## src/rtl/hcs_alarm_manager.sv

```systemverilog
// Alarm manager for healthCareSystem outputs: debounces five abnormality
// conditions into latched, acknowledgeable alarms and logs each raise in an event FIFO.
module hcs_alarm_manager #(
  parameter int DEBOUNCE   = 3,
  parameter int FIFO_DEPTH = 8,
  parameter int TS_WIDTH   = 8
) (
  input  logic                  clk,
  input  logic                  rst,
  input  logic                  sampleValid,
  input  logic                  presureAbnormality,
  input  logic                  bloodAbnormality,
  input  logic                  temperatureAbnormality,
  input  logic                  fallDetected,
  input  logic [3:0]            glycemicIndex,
  input  logic [3:0]            giHighLimit,
  input  logic [4:0]            ackAlarm,
  output logic [4:0]            alarmVector,
  output logic                  alarmAny,
  output logic                  evtValid,
  input  logic                  evtReady,
  output logic [TS_WIDTH+2:0]   evtData,
  output logic                  evtOverflow
);

  localparam int NCH = 5;
  localparam int AW  = $clog2(FIFO_DEPTH);
  localparam int EW  = TS_WIDTH + 3;
  localparam logic [3:0] DEB = 4'(DEBOUNCE);

  typedef enum logic [1:0] {IDLE, ARMING, ACTIVE, WAIT_CLEAR} ch_state_e;

  ch_state_e             state_q [NCH];
  ch_state_e             state_d [NCH];
  logic [3:0]            cnt_q   [NCH];
  logic [3:0]            cnt_d   [NCH];
  logic [TS_WIDTH-1:0]   cap_q   [NCH];
  logic [TS_WIDTH-1:0]   cap_d   [NCH];
  logic [NCH-1:0]        cond_in, cond_q, cond_d, raise, pending_q, pending_d;
  logic [TS_WIDTH-1:0]   ts_q, ts_d;

  logic [EW-1:0]         mem [FIFO_DEPTH];
  logic [AW-1:0]         wr_ptr_q, wr_ptr_d, rd_ptr_q, rd_ptr_d;
  logic [AW:0]           count_q, count_d;
  logic                  ovf_q, ovf_d;
  logic                  push_req, push_ok, pop, full;
  logic [EW-1:0]         push_data;
  logic [NCH-1:0]        push_mask;

  assign cond_in = {fallDetected, (glycemicIndex > giHighLimit),
                    temperatureAbnormality, bloodAbnormality, presureAbnormality};

  // State register
  // NOTE: sequential state uses non-blocking assignments so every register
  // samples pre-edge values regardless of statement order.
  always_ff @(posedge clk or posedge rst) begin
    if (rst) begin
      for (int i = 0; i < NCH; i++) begin
        state_q[i] <= IDLE;
        cnt_q[i]   <= '0;
        cap_q[i]   <= '0;
      end
      cond_q    <= '0;
      pending_q <= '0;
      ts_q      <= '0;
      wr_ptr_q  <= '0;
      rd_ptr_q  <= '0;
      count_q   <= '0;
      ovf_q     <= 1'b0;
    end else begin
      for (int i = 0; i < NCH; i++) begin
        state_q[i] <= state_d[i];
        cnt_q[i]   <= cnt_d[i];
        cap_q[i]   <= cap_d[i];
      end
      cond_q    <= cond_d;
      pending_q <= pending_d;
      ts_q      <= ts_d;
      wr_ptr_q  <= wr_ptr_d;
      rd_ptr_q  <= rd_ptr_d;
      count_q   <= count_d;
      ovf_q     <= ovf_d;
    end
  end

  // Next-state logic for the per-channel alarm FSMs
  always_comb begin
    // NOTE: every output of this block is defaulted first so no path can
    // leave a value unassigned and infer a latch.
    cond_d = sampleValid ? cond_in : cond_q;
    raise  = '0;
    for (int i = 0; i < NCH; i++) begin
      state_d[i] = state_q[i];
      cnt_d[i]   = cnt_q[i];
      unique case (state_q[i])
        IDLE: if (sampleValid && cond_in[i]) begin
          if (DEBOUNCE == 1 || i == NCH - 1) begin
            state_d[i] = ACTIVE;
            cnt_d[i]   = '0;
          end else begin
            state_d[i] = ARMING;
            cnt_d[i]   = 4'd1;
          end
        end
        ARMING: if (sampleValid) begin
          if (!cond_in[i]) begin
            state_d[i] = IDLE;
            cnt_d[i]   = '0;
          end else if (cnt_q[i] + 4'd1 >= DEB) begin
            state_d[i] = ACTIVE;
            cnt_d[i]   = '0;
          end else begin
            cnt_d[i]   = cnt_q[i] + 4'd1;
          end
        end
        // An ack landing with a strobe judges the freshly sampled condition
        ACTIVE: if (ackAlarm[i]) state_d[i] = cond_d[i] ? WAIT_CLEAR : IDLE;
        WAIT_CLEAR: if (sampleValid && !cond_in[i]) state_d[i] = IDLE;
        default: state_d[i] = IDLE;
      endcase
      raise[i] = (state_q[i] != ACTIVE) && (state_d[i] == ACTIVE);
      cap_d[i] = raise[i] ? ts_q : cap_q[i];
    end
  end

  // Outputs of the alarm FSMs
  always_comb begin
    alarmVector = '0;
    for (int i = 0; i < NCH; i++) alarmVector[i] = (state_q[i] == ACTIVE);
    alarmAny = |alarmVector;
  end

  // Pending-event arbitration: fall first, then channels 0..3 in index order
  always_comb begin
    push_mask = '0;
    push_data = '0;
    if (pending_q[4])      begin push_mask = 5'b10000; push_data = {3'd4, cap_q[4]}; end
    else if (pending_q[0]) begin push_mask = 5'b00001; push_data = {3'd0, cap_q[0]}; end
    else if (pending_q[1]) begin push_mask = 5'b00010; push_data = {3'd1, cap_q[1]}; end
    else if (pending_q[2]) begin push_mask = 5'b00100; push_data = {3'd2, cap_q[2]}; end
    else if (pending_q[3]) begin push_mask = 5'b01000; push_data = {3'd3, cap_q[3]}; end
    push_req  = |pending_q;
    pending_d = (pending_q & ~push_mask) | raise;
    ts_d      = sampleValid ? ts_q + TS_WIDTH'(1) : ts_q;
  end

  // Event FIFO control
  always_comb begin
    full     = (count_q == (AW+1)'(FIFO_DEPTH));
    pop      = evtValid && evtReady;
    push_ok  = push_req && (!full || pop);
    ovf_d    = ovf_q | (push_req && full && !pop);
    wr_ptr_d = push_ok ? wr_ptr_q + AW'(1) : wr_ptr_q;
    rd_ptr_d = pop ? rd_ptr_q + AW'(1) : rd_ptr_q;
    count_d  = count_q;
    if (push_ok && !pop)      count_d = count_q + (AW+1)'(1);
    else if (pop && !push_ok) count_d = count_q - (AW+1)'(1);
  end

  // NOTE: the storage array has no reset; emptiness is tracked by count_q and
  // evtData is gated, so stale contents are never observable.
  always_ff @(posedge clk) begin
    if (push_ok) mem[wr_ptr_q] <= push_data;
  end

  assign evtValid    = (count_q != '0);
  assign evtData     = evtValid ? mem[rd_ptr_q] : '0;
  assign evtOverflow = ovf_q;

endmodule

```

## config.mk

```make
export PLATFORM = ihp-sg13g2
export DESIGN_NAME = hcs_alarm_manager
export DESIGN_NICKNAME = d
export VERILOG_FILES = /design/src/rtl/hcs_alarm_manager.sv
export SDC_FILE = /design/constraint.sdc
export NUM_CORES = 1
export LEC_CHECK = 0
export BUFFER_PORTS_ARGS = -buffer_cell sg13g2_buf_2
export CAP_MARGIN = 10
export CORE_AREA = 20 20 229 274
export DETAILED_ROUTE_END_ITERATION = 10
export DIE_AREA = 0 0 249 294
export HOLD_SLACK_MARGIN = 0.03
export PLACE_DENSITY = 0.48
export SYNTH_ARGS = -nofsm -noshare
export SYNTH_HDL_FRONTEND = slang
export SYNTH_SLANG_ARGS = --single-unit
export TNS_END_PERCENT = 20
```

## constraint.sdc

```tcl
create_clock -name clk -period 2.3 [get_ports clk]
set_input_delay 0 -clock clk [delete_from_list [all_inputs] [get_ports clk]]
set_output_delay 0 -clock clk [all_outputs]
set_load 0.02 [all_outputs]
```

# Word level (Yosys, flattened, before mapping)
# Memories as Yosys holds them, arrays and structs flattened.
# Cells that the tools add are included.
# W data, S select, Z words.
word_totals:
  regBits: 99
  mem_bits_ro: 0
  memories: 1
  latchBits: 0
  input_bits: 21
  mem_bits_rw: 88
  out_inout_bits: 19
mem_list:
  columns: ["memory", "depth", "word_bits", "read_ports", "rd_ports_with_merged_regs", "wr", "line_no", "rtl"]
  rows:
  - ["mem", 8, 11, 1, 0, 1, "42", "logic [EW-1:0] mem [FIFO_DEPTH];"]
classes:
  bitwise_logic: 4
  shifts: 0
  magnitude_cmp: 6
  eq_ne: 36
  multipliers: 0
  n_mux: 81
  reduce_logical: 49
  add_sub_neg: 10
  n_div: 0
op_table:
  columns: ["op", "count"]
  rows:
  - ["$mux W4", 26]
  - ["$mux W2", 35]
  - ["$mux W10", 4]
  - ["$pmux W2 S4", 5]
  - ["$pmux W4 S2", 5]
  - ["$eq A2 B2 Y1 const B", 15]
  - ["$ne A2 B2 Y1 const B", 15]
  - ["$add A4 B1 Y4 const B", 6]
  - ["$mux W11", 2]
  - ["$logic_and A1 B1 Y1", 21]
  - ["$ge A4 B2 Y1 const B", 5]
  - ["$reduce_and A3 Y1", 5]
  - ["$reduce_bool A2 Y1", 6]
  - ["$eq A2 B1 Y1 const B", 5]
  - ["$logic_not A2 Y1", 5]
  - ["$mux W5", 2]
  - ["$reduce_or A5 Y1", 2]
  - ["$add A8 B1 Y8 const B", 1]
  - ["$logic_not A1 Y1", 8]
  - ["$add A3 B1 Y3 const B", 2]
  - ["$and A5 B5 Y5", 1]
  - ["$not A5 Y5", 1]
  - ["$or A5 B5 Y5", 1]
  - ["$eq A4 B4 Y1 const B", 1]
  - ["6 further kinds", 7]

# Longest topological paths before layout
# Gate-level depths: netlist of the first run.
depth:
  ltp_word: 9
  depth_mapped: 8

# Least setup slack after synthesis of the first run
# No wires, ideal clock.
synth_timing:
  path_kind: "reg2reg"
  start: "register pending_q[4]"
  end: "memory mem[2][9] (netlist bit)"
  path_stages_with_launch: 8
  path_slack_ps: 1115
  arrival_time_ps: 1063
  setup_ps: 122
  required_ps: 2178
  synth_period_minus_slack_ps: 1185
  path_cell_list: "dfrbpq_1 -> buf_8 -> nor3_2 -> and2_1 -> buf_8 -> nor4_2 -> buf_8 -> mux2_1"
synth_between:
  elab_chain_len: 4
synth_lines:
  columns: ["element", "line_no", "rtl"]
  rows:
  - ["start, declared", "39", "logic [NCH-1:0] cond_in, cond_q, cond_d, raise, pending_q, pending_d;"]
  - ["start signal, assigned", "77", "pending_q <= pending_d;"]
  - ["$reduce_or A5 Y1", "142", "push_req = |pending_q;"]
  - ["$logic_and A1 B1 Y1", "151", "push_ok = push_req && (!full || pop);"]
  - ["$mux W1", "163", "if (push_ok) mem[wr_ptr_q] <= push_data;"]
  - ["$mux W1 (implied by the code)", "163", null]
  - ["end, declared", "42", null]
# Parallel ways exist; a longest one is shown, timed or not.

==> flow_summary.yaml, run 1 <==
outcome:
  status: "finished, violations left"
  violations: "max-fanout violations"
drt:
  vias_per_cell: 6.007
  antenna_left: 0
  drtPass1Iterations: 4
  drtIter0Drc: 214
  routed.top_layer: "Metal4"
  route.metal3.wl_um: 12040
  wl_metal4_um: 53
  routedLengthmetal2_um: 15540
  num_vias: 5701
  wire_per_inst_um: 29.11
  drt-total-wl_um: 27630
  drc: 0
timing:
  fin_tns_setup_ns: 0
  drv_slew: 0
  whs_ns: 0.09376
  setup_viol: 0
  min_period_ns: 1.850
  worst_pin_slew_ns: 0.6537
  fin_worst_skew_ns: 0.01093
  post-route-period-util_pct: 80.43
  rsz0062_at_grt: "no"
  fmax_mhz: 540.6
  hold_violations: 0
  slew_headroom_pct: 73.93
  drv_fanout: 1
worst_setup_path:
  arrival_ns: 2.10
  cp.required_ns: 2.56
  end_kind: "flop"
  path_max_fanout: 8
  critPathLaunchType: "primary input"
  path_class: "in -> reg"
global_route:
  track_usage_pct: 5.103
  grt_overflow_total: 0
  grt_pass1_vias: 6218
  antenna_found_initial: 0
  grt_pass1_wl_um: 42360
  grt_max_degree: 17
logic_synthesis:
  yosys_register_bits: 177
  syn_area_um2: 15550
  synth_cell_types: 35
  ys_seq_area_share_pct: 55.75
  synth.avg_cell_area_um2: 20.96
  synth-main-ff-cell: "dfrbpq_1"
  ys_warn_count: 1
  syn_inst: 742
floorplanning:
  core_um2: 52090
  initial_utilization_pct: 29.86
  die_h_um: 294
  taps: 0
  die_area_um2: 73210
  io_pins: 40
  die_x_um: 249
  row_count: 66
clock_network:
  clk_pin_slew_ns: 0.03
  insertion_delay_ns: 0.38
  htreeDepth: 5
  cts_buffer_depth: 3
  cts_made_buffers: 49
  clock-sinks: 177
  clock-root-buffer: "buf_8"
  cts_tree: "done"
placed_design:
  routabilityCongestion: 0.4910
  io_buffer_count: 39
  dp_cells: 861
  dp_hpwl_um: 20230
final_layout:
  layout.cells.non_filler: 949
  layout.nets: 957
  seqCellArea_um2: 8671
  diodes: 0
  post-route-util_pct: 35.09
  multi_input_area_um2: 6053
  layout-drive-gt1-share_pct: 10.64
  n_fill_cell: 3261
  area_delta_synth_final_pct: 17.51
power:
  total_power_uw: 11350
  powerDensity_nw_per_um2: 621.2
  ir_worst_vdd_uv: 7399
  p_leak_uw: 2.224
min_path:
  hp-class: "in -> reg"
flow_run:
  cap_violations: 0
==> layer usage <==
layer | vias up | track usage [%]
Metal5 | - | 0
Metal1 | 3075 | -
Metal4 | 0 | 0
Metal2 | 2603 | 12.67
Metal3 | 23 | 8.212
==> report_power, final <==
group	total, µW	internal [µW]	switching, µW
registers	5960	5480	475
logic	2290	1280	1010
clock network	3110	2080	1020
total	11400	8850	2500
==> layout make-up <==
class	instances	share of cell area, %
clock buffers	49	8.229
clock inverters	15	0.4467
multi-input cells	472	33.11
repair buffers	126	6.621
inverters	22	0.6551
flip-flops and latches	177	47.44
tie cells	88	3.494
==> critical path: stages <==
cell	delay, ns
dlygate4sd3_1	0.36
buf_2	0.10
buf_1	0.12
inv_1	0.17
buf_1	0.21
nand2_1	0.10
o21ai_1	0.07
nand3_1	0.11
dlygate4sd3_1	0.41
a22oi_1	0.08
dlygate4sd3_1	0.38
==> final timing paths <==
path	start	to	slack, ns	cells after the start
hold / removal	glycemicIndex[2]	cnt_q[4]	0.09	5
setup / recovery	sampleValid	state_q[0]	0.45	11
setup reg to reg	pending_q[1]	mem[4][3]	0.70	5
min in group asynchronous	rst	count_q[1]	0.39	3
max in group asynchronous	rst	state_q[2]	1.28	6
hold reg to reg	wr_ptr_q[2]	wr_ptr_q[2]	0.28	1
==> layout by cell type (no fill, tap or decap) <==
cell type / synthesis / routed
xor2_1: 4 / 4
mux4_1: 22 / 22
nor4_2: 6 / 6
nand3_1: 15 / 15
nor2_2: 1 / 1
buf_16: 0 / 16
and3_1: 3 / 3
o21ai_1: 55 / 55
or4_1: 1 / 1
and2_1: 6 / 6
mux2_1: 106 / 106
nand3b_1: 6 / 6
and4_1: 2 / 2
nor2_1: 40 / 40
a21oi_1: 47 / 47
nor3_1: 2 / 2
a22oi_1: 19 / 19
tiehi: 1 / 88
inv_1: 22 / 37
nand2_1: 50 / 50
nor2b_1: 23 / 23
buf_8: 7 / 33
nor4_1: 2 / 2
a21o_1: 6 / 6
or3_1: 1 / 1
a221oi_1: 7 / 7
xnor2_1: 11 / 11
nand2_2: 1 / 1
or2_1: 5 / 5
dlygate4sd3_1: 0 / 24
nand2b_1: 22 / 22
dfrbpq_1: 177 / 177
nor3_2: 1 / 1
buf_1: 39 / 59
buf_2: 17 / 43
nand4_1: 8 / 8
==> cells by family (layout without fill, tap and decap cells) <==
| family | after synthesis | after routing | share of synthesized area (%) |
|---|---|---|---|
| and+or+nand+nor | 195 | 195 | 11.34 |
| DFF | 177 | 177 | 55.75 |
| AOI/OAI and AO/OA | 134 | 134 | 8.418 |
| muxes | 128 | 128 | 17.75 |
| buffers and inverters | 92 | 212 | 5.296 |
| xor gates and xnor gates | 15 | 15 | 1.400 |
| other | 1 | 88 | 0.04666 |
==> cells in the mapped netlist, types with 3 or more instances <==
master,count,area (µm²)
buf_8,7,165.1
buf_2,17,154.2
and3_1,3,38.10
nor2b_1,23,208.7
or2_1,5,45.36
mux4_1,22,838.3
mux2_1,106,1923
nor2_1,40,290.3
a21oi_1,47,426.4
nand3b_1,6,76.20
a22oi_1,19,206.1
dfrbpq_1,177,8671
buf_4,7,101.6
nand2_1,50,362.9
nand4_1,8,87.09
nor4_2,6,130.6
nand2b_1,22,199.6
o21ai_1,55,499.0
a221oi_1,7,101.6
a21o_1,6,76.20
and2_1,6,54.43
buf_1,39,283.0
inv_1,22,119.8
xnor2_1,11,159.7
nand3_1,15,136.1
xor2_1,4,58.06
==> registers in the layout, indices dropped and copies added, names as in the netlist <==
name	flops
rd_ptr_q	3
cnt_q	10
mem	88
cond_q	5
pending_q	5
evtOverflow	1
cap_q	40
state_q	10
wr_ptr_q	3
ts_q	8
count_q	4
==> through the flow <==
step | area, µm² | setup slack [ns]
after floorplan | 16190 | 0.5540
after global placement | 16300 | 0.7179
after detailed placement | 16300 | 0.6899
after CTS | 18280 | 0.4747
after global routing | 18280 | 0.3576
final | 18280 | 0.4502
==> timing repair <==
action	CTS	global route
setup buffers	0	0
gates resized for setup	0	0
endpoints found under the hold margin	39	0
hold buffers	24	0
Power figures use the tool's default switching activity.
==> inputs of run 2 (changes only) <==
- PLACE_DENSITY: 0.48 -> 0.49
- clock period: 2.3 -> 1.6 ns (I/O delays scaled with it)
==> flow_summary.yaml, run 2 (synthesis results as in run 1) <==
worst_setup_path:
  critPathLaunchType: "flop"
  path_max_fanout: 7
  end_kind: "flop"
  slowest_delay_ns: 0.39
  cp.required_ns: 1.85
  cp_slowest_cell: "dlygate4sd3_1"
  crit_top_cell: "dlygate4sd3_1"
  cp_cell_sequence: "nor2b_1 > nand3_1 > dlygate4sd3_1 > a21oi_1 > dlygate4sd3_1"
  path_class: "reg -> reg"
  arrival_ns: 1.69
clock_network:
  insertion_delay_ns: 0.38
  clock-sinks: 177
  cts_made_buffers: 49
  cts_tree: "done"
  clock-root-buffer: "buf_8"
  cts_buffer_depth: 3
  clk_pin_slew_ns: 0.03
  htreeDepth: 5
final_layout:
  layout.cells.non_filler: 990
  layout_commonest_cell: "dfrbpq_1"
  largest_register_ffs: 88
  diodes: 0
  post-route-util_pct: 35.92
  multi_input_area_um2: 6056
  layout-drive-gt1-share_pct: 12.32
  n_fill_cell: 3256
  layout.nets: 998
  biggestRegsByFlops: "mem (88), cap_q (40)"
  regMostFlops: "mem"
  seqCellArea_um2: 8671
  final_area_um2: 18710
  area_delta_synth_final_pct: 20.31
  final_cell_mix: "dfrbpq_1 (177), mux2_1 (106), tiehi (88)"
global_route:
  grt_pass1_wl_um: 42540
  grt_use_metal3_pct: 8.044
  grt_max_degree: 17
  grt_util_metal4_pct: 0
  metal2_usage_pct: 12.79
  busiest_layer: "Metal2"
  track_usage_pct: 5.080
  grt_overflow_total: 0
  grt_pass1_vias: 6225
  antenna_found_initial: 0
power:
  powerDensity_nw_per_um2: 875.2
  pwr-share-comb_pct: 20.5
  clkPwrFrac_pct: 27.2
  p_int_uw: 12810
  p_sw_share_pct: 21.77
  seq_power_share_pct: 52.3
  switchingPower_uw: 3565
  ir_worst_vdd_uv: 14090
  total_power_uw: 16380
  p_leak_uw: 2.201
flow_run:
  cap_violations: 0
min_path:
  hp-class: "in -> reg"
timing:
  drv_slew: 0
  min_period_ns: 1.447
  drv_fanout: 1
  post-route-period-util_pct: 90.42
  fmax_mhz: 691.3
  worst_pin_slew_ns: 0.5967
  fin_worst_skew_ns: 0.02366
  slew_headroom_pct: 76.20
  hold_violations: 0
  rsz0062_at_grt: "yes"
  fin_tns_setup_ns: 0
  setup_viol: 0
floorplanning:
  core_um2: 52090
  row_count: 66
  die_area_um2: 73210
  die_h_um: 294
  initial_utilization_pct: 29.86
  io_pins: 40
  die_x_um: 249
  taps: 0
drt:
  wl_metal4_um: 459
  antenna_left: 0
  wire_per_inst_um: 27.67
  drc: 0
  vias_per_cell: 5.822
  drt-total-wl_um: 27390
  route.metal3.wl_um: 11990
  drtPass1Iterations: 4
  num_vias: 5764
  routedLengthmetal2_um: 14940
  drtIter0Drc: 200
placed_design:
  dp_hpwl_um: 19920
  post_dp_cell_area_um2: 16590
  routabilityCongestion: 0.4883
  io_buffer_count: 39
  dp_cells: 893
outcome:
  violations: "max-fanout violations"
  status: "finished, violations left"
run 2: cell types whose count changed in the layout (fill, tap and decap cells not counted), moves of 4 or more:
cell,change
buf_1,+15
buf_4,+4
dlygate4sd3_1,+6
buf_2,+14
run 2: power groups by stage:
stage / Sequential (µW) / Combinational [µW] / Clock [µW]
3_5_place_dp: 8650 / 3280 / 0
5_1_grt: 8710 / 3700 / 4750
6_report: 8560 / 3360 / 4460
4_1_cts: 8590 / 3400 / 4540
2_1_floorplan: 8230 / 2850 / 0
3_3_place_gp: 8650 / 3270 / 0
run 2: cell type report:
cell class | instances | share of cell area (%)
clock buffer | 49 | 8.038
inverter | 22 | 0.6496
timing repair buffer | 167 | 8.765
multi-input combinational | 472 | 32.36
sequential | 177 | 46.34
tie | 88 | 3.413
clock inverter | 15 | 0.4363
run 2: path summary, 6_finish.rpt:
check,startpoint,to,slack [ns],cells after the start
max,state_q[3],cnt_q[4],0.15,5
min,glycemicIndex[3],cnt_q[5],0.12,6
max reg2reg,state_q[3],cnt_q[4],0.15,5
min reg2reg,mem[5][2],mem[5][2],0.28,2
max in group asynchronous,rst,ts_q[7],0.82,6
min in group asynchronous,rst,wr_ptr_q[2],0.40,4
run 2: per-layer routing:
metal / vias to the layer above / share of wire, %
Metal1: 3175 / -
Metal3: 57 / 44
Metal4: 0 / 1.7
Metal2: 2532 / 55
Metal5: - / 0
run 2: repair_timing:
action,CTS,global route
endpoints found under the setup margin,0,14
hold endpoints to repair,40,0
gates resized for setup,0,5
setup buffers,0,2
hold buffers,31,0
run 2: per-stage QoR:
step	setup WS, ns	hold slack (ns)
2_1_floorplan	0.4149	0.09883
3_3_place_gp	0.05481	0.1859
3_5_place_dp	0.03725	0.1806
4_1_cts	0.03346	0.08497
5_1_grt	-0.01613	0.1455
6_report	0.1534	0.1242
run 2: critical path: cells and delay by family, from the launching register on:
family	cells	cell delay (ns)
AO/OA/AOI/OAI	1	0.07
buffers and inverters	2	0.76
flip-flops	1	0.23
AND/OR/NAND/NOR	2	0.27
==> inputs of run 3 (changes only) <==
- CORE_AREA: 20 20 229 274 -> 20 20 176 210
- DIE_AREA: 0 0 249 294 -> 0 0 196 230
- PLACE_DENSITY: 0.49 -> 0.79
==> flow_summary.yaml, run 3 (synthesis results as in run 1) <==
outcome:
  status: "finished, violations left"
  violations: "max-fanout violations"
worst_setup_path:
  path_max_fanout: 8
  slowest_delay_ns: 0.44
  end_kind: "flop"
  critPathLaunchType: "primary input"
  crit_top_cell: "dlygate4sd3_1"
  cp_top_family: "buffers and inverters"
  cp_slowest_cell: "dlygate4sd3_1"
  cp_cell_sequence: "buf_2 > dlygate4sd3_1 > buf_2 > nand2_1 > o21ai_1 > nand3_1 > dlygate4sd3_1 > o21ai_1 > dlygate4sd3_1"
  cp.required_ns: 1.85
  path_class: "in -> reg"
  crit_buf_inv: 5
  arrival_ns: 1.75
final_layout:
  area_delta_synth_final_pct: 19.20
  n_fill_cell: 1298
  biggestRegsByFlops: "mem (88), cap_q (40)"
  layout.cells.non_filler: 971
  layout-drive-gt1-share_pct: 11.64
  layout.nets: 979
  final_cell_mix: "dfrbpq_1 (175), mux2_1 (106), tiehi (88)"
  layout_commonest_cell: "dfrbpq_1"
  post-route-util_pct: 64.37
  diodes: 0
  regMostFlops: "mem"
  largest_register_ffs: 88
placed_design:
  io_buffer_count: 39
  dp_cells: 881
  routabilityCongestion: 0.5071
  dp_hpwl_um: 18260
drt:
  drt-total-wl_um: 26020
  drtPass1Iterations: 4
  wire_per_inst_um: 26.80
  drtIter0Drc: 342
  antenna_left: 0
  num_vias: 5919
  vias_per_cell: 6.096
  drc: 0
power:
  powerDensity_nw_per_um2: 883.3
  p_leak_uw: 0.7819
  total_power_uw: 16380
  ir_worst_vdd_uv: 9817
clock_network:
  htreeDepth: 5
  cts_buffer_depth: 3
  cts_made_buffers: 49
  clock-root-buffer: "buf_8"
  clock-sinks: 177
  cts_tree: "done"
  insertion_delay_ns: 0.38
  clk_pin_slew_ns: 0.03
floorplanning:
  core_um2: 28810
  row_count: 49
  die_area_um2: 45080
  io_pins: 40
  die_x_um: 196
  initial_utilization_pct: 54.00
  taps: 0
  die_h_um: 230
global_route:
  antenna_found_initial: 0
  grt_pass1_vias: 6068
  grt_overflow_total: 0
  grt_max_degree: 17
  track_usage_pct: 7.947
  grt_pass1_wl_um: 41430
timing:
  hold_violations: 0
  worst_pin_slew_ns: 0.5509
  whs_ns: 0.1485
  post-route-period-util_pct: 93.44
  setup_viol: 0
  fmax_mhz: 668.9
  rsz0062_at_grt: "no"
  drv_fanout: 1
  drv_slew: 0
  fin_worst_skew_ns: 0.01603
  fin_tns_setup_ns: 0
  min_period_ns: 1.495
  slew_headroom_pct: 78.03
flow_run:
  cap_violations: 0
min_path:
  hp-class: "in -> reg"
[run 3: changes by cell type in the layout (fill, tap and decap cells not counted), sizes merged]
cell         previous run  this run
buf                   185       171
dlygate4sd3            30        26
dlygate4sd2             1         0
[run 3: power breakdown]
part           total [µW]  internal [µW]  switching, µW
clock network        4440           3000           1440
registers            8630           7890            740
logic                3310           1910           1400
[run 3: through the flow]
step                area (µm²)  setup WS, ns
global placement         16530        0.1581
CTS                      18540       0.03115
detailed placement       16530        0.1181
global route             18540      0.004554
floorplan                16190        0.4149
finish                   18540        0.1050
[run 3: path summary, 6_finish.rpt]
check                            startpoint          end  slack, ns  cells after the start
setup / recovery                sampleValid   state_q[4]       0.11                      9
hold / removal             glycemicIndex[2]     cnt_q[4]       0.15                      6
setup reg to reg                 state_q[8]   state_q[8]       0.11                      5
hold reg to reg                   mem[3][0]    mem[3][0]       0.28                      2
max in group asynchronous               rst  rd_ptr_q[2]       0.78                      6
min in group asynchronous               rst     cap_q[1]       0.27                      3
[run 3: repair_timing]
action	CTS	global route
endpoints found under the setup margin	0	9
hold buffers	26	0
setup buffers	0	0
hold endpoints to repair	37	0
resized for setup	0	3
[run 3: area by class of cell]
type | count | area [µm²] | share of cell area [%]
Sequential cell | 177 | 8675 | 46.79
Tie cell | 88 | 638.7 | 3.445
Inverter | 22 | 121.6 | 0.6556
Clock inverter | 15 | 81.65 | 0.4404
Clock buffer | 49 | 1504 | 8.112
Timing Repair Buffer | 148 | 1468 | 7.917
Multi-Input combinational cell | 472 | 6053 | 32.65
[run 3: worst min-delay path, cell delays in order]
cell	delay [ns]
buf_2	0.07
a22oi_1	0.07
nand4_1	0.06
buf_1	0.11
nand3_1	0.08
a21oi_1	0.08
[run 3: metal layers]
| metal | global-route usage [%] | vias to the layer above | routed length, µm |
|---|---|---|---|
| Metal5 | 0 | - | 0 |
| Metal4 | 0 | 0 | 369 |
| Metal3 | 11.02 | 84 | 10260 |
| Metal2 | 22.20 | 2700 | 15390 |
| Metal1 | - | 3135 | - |
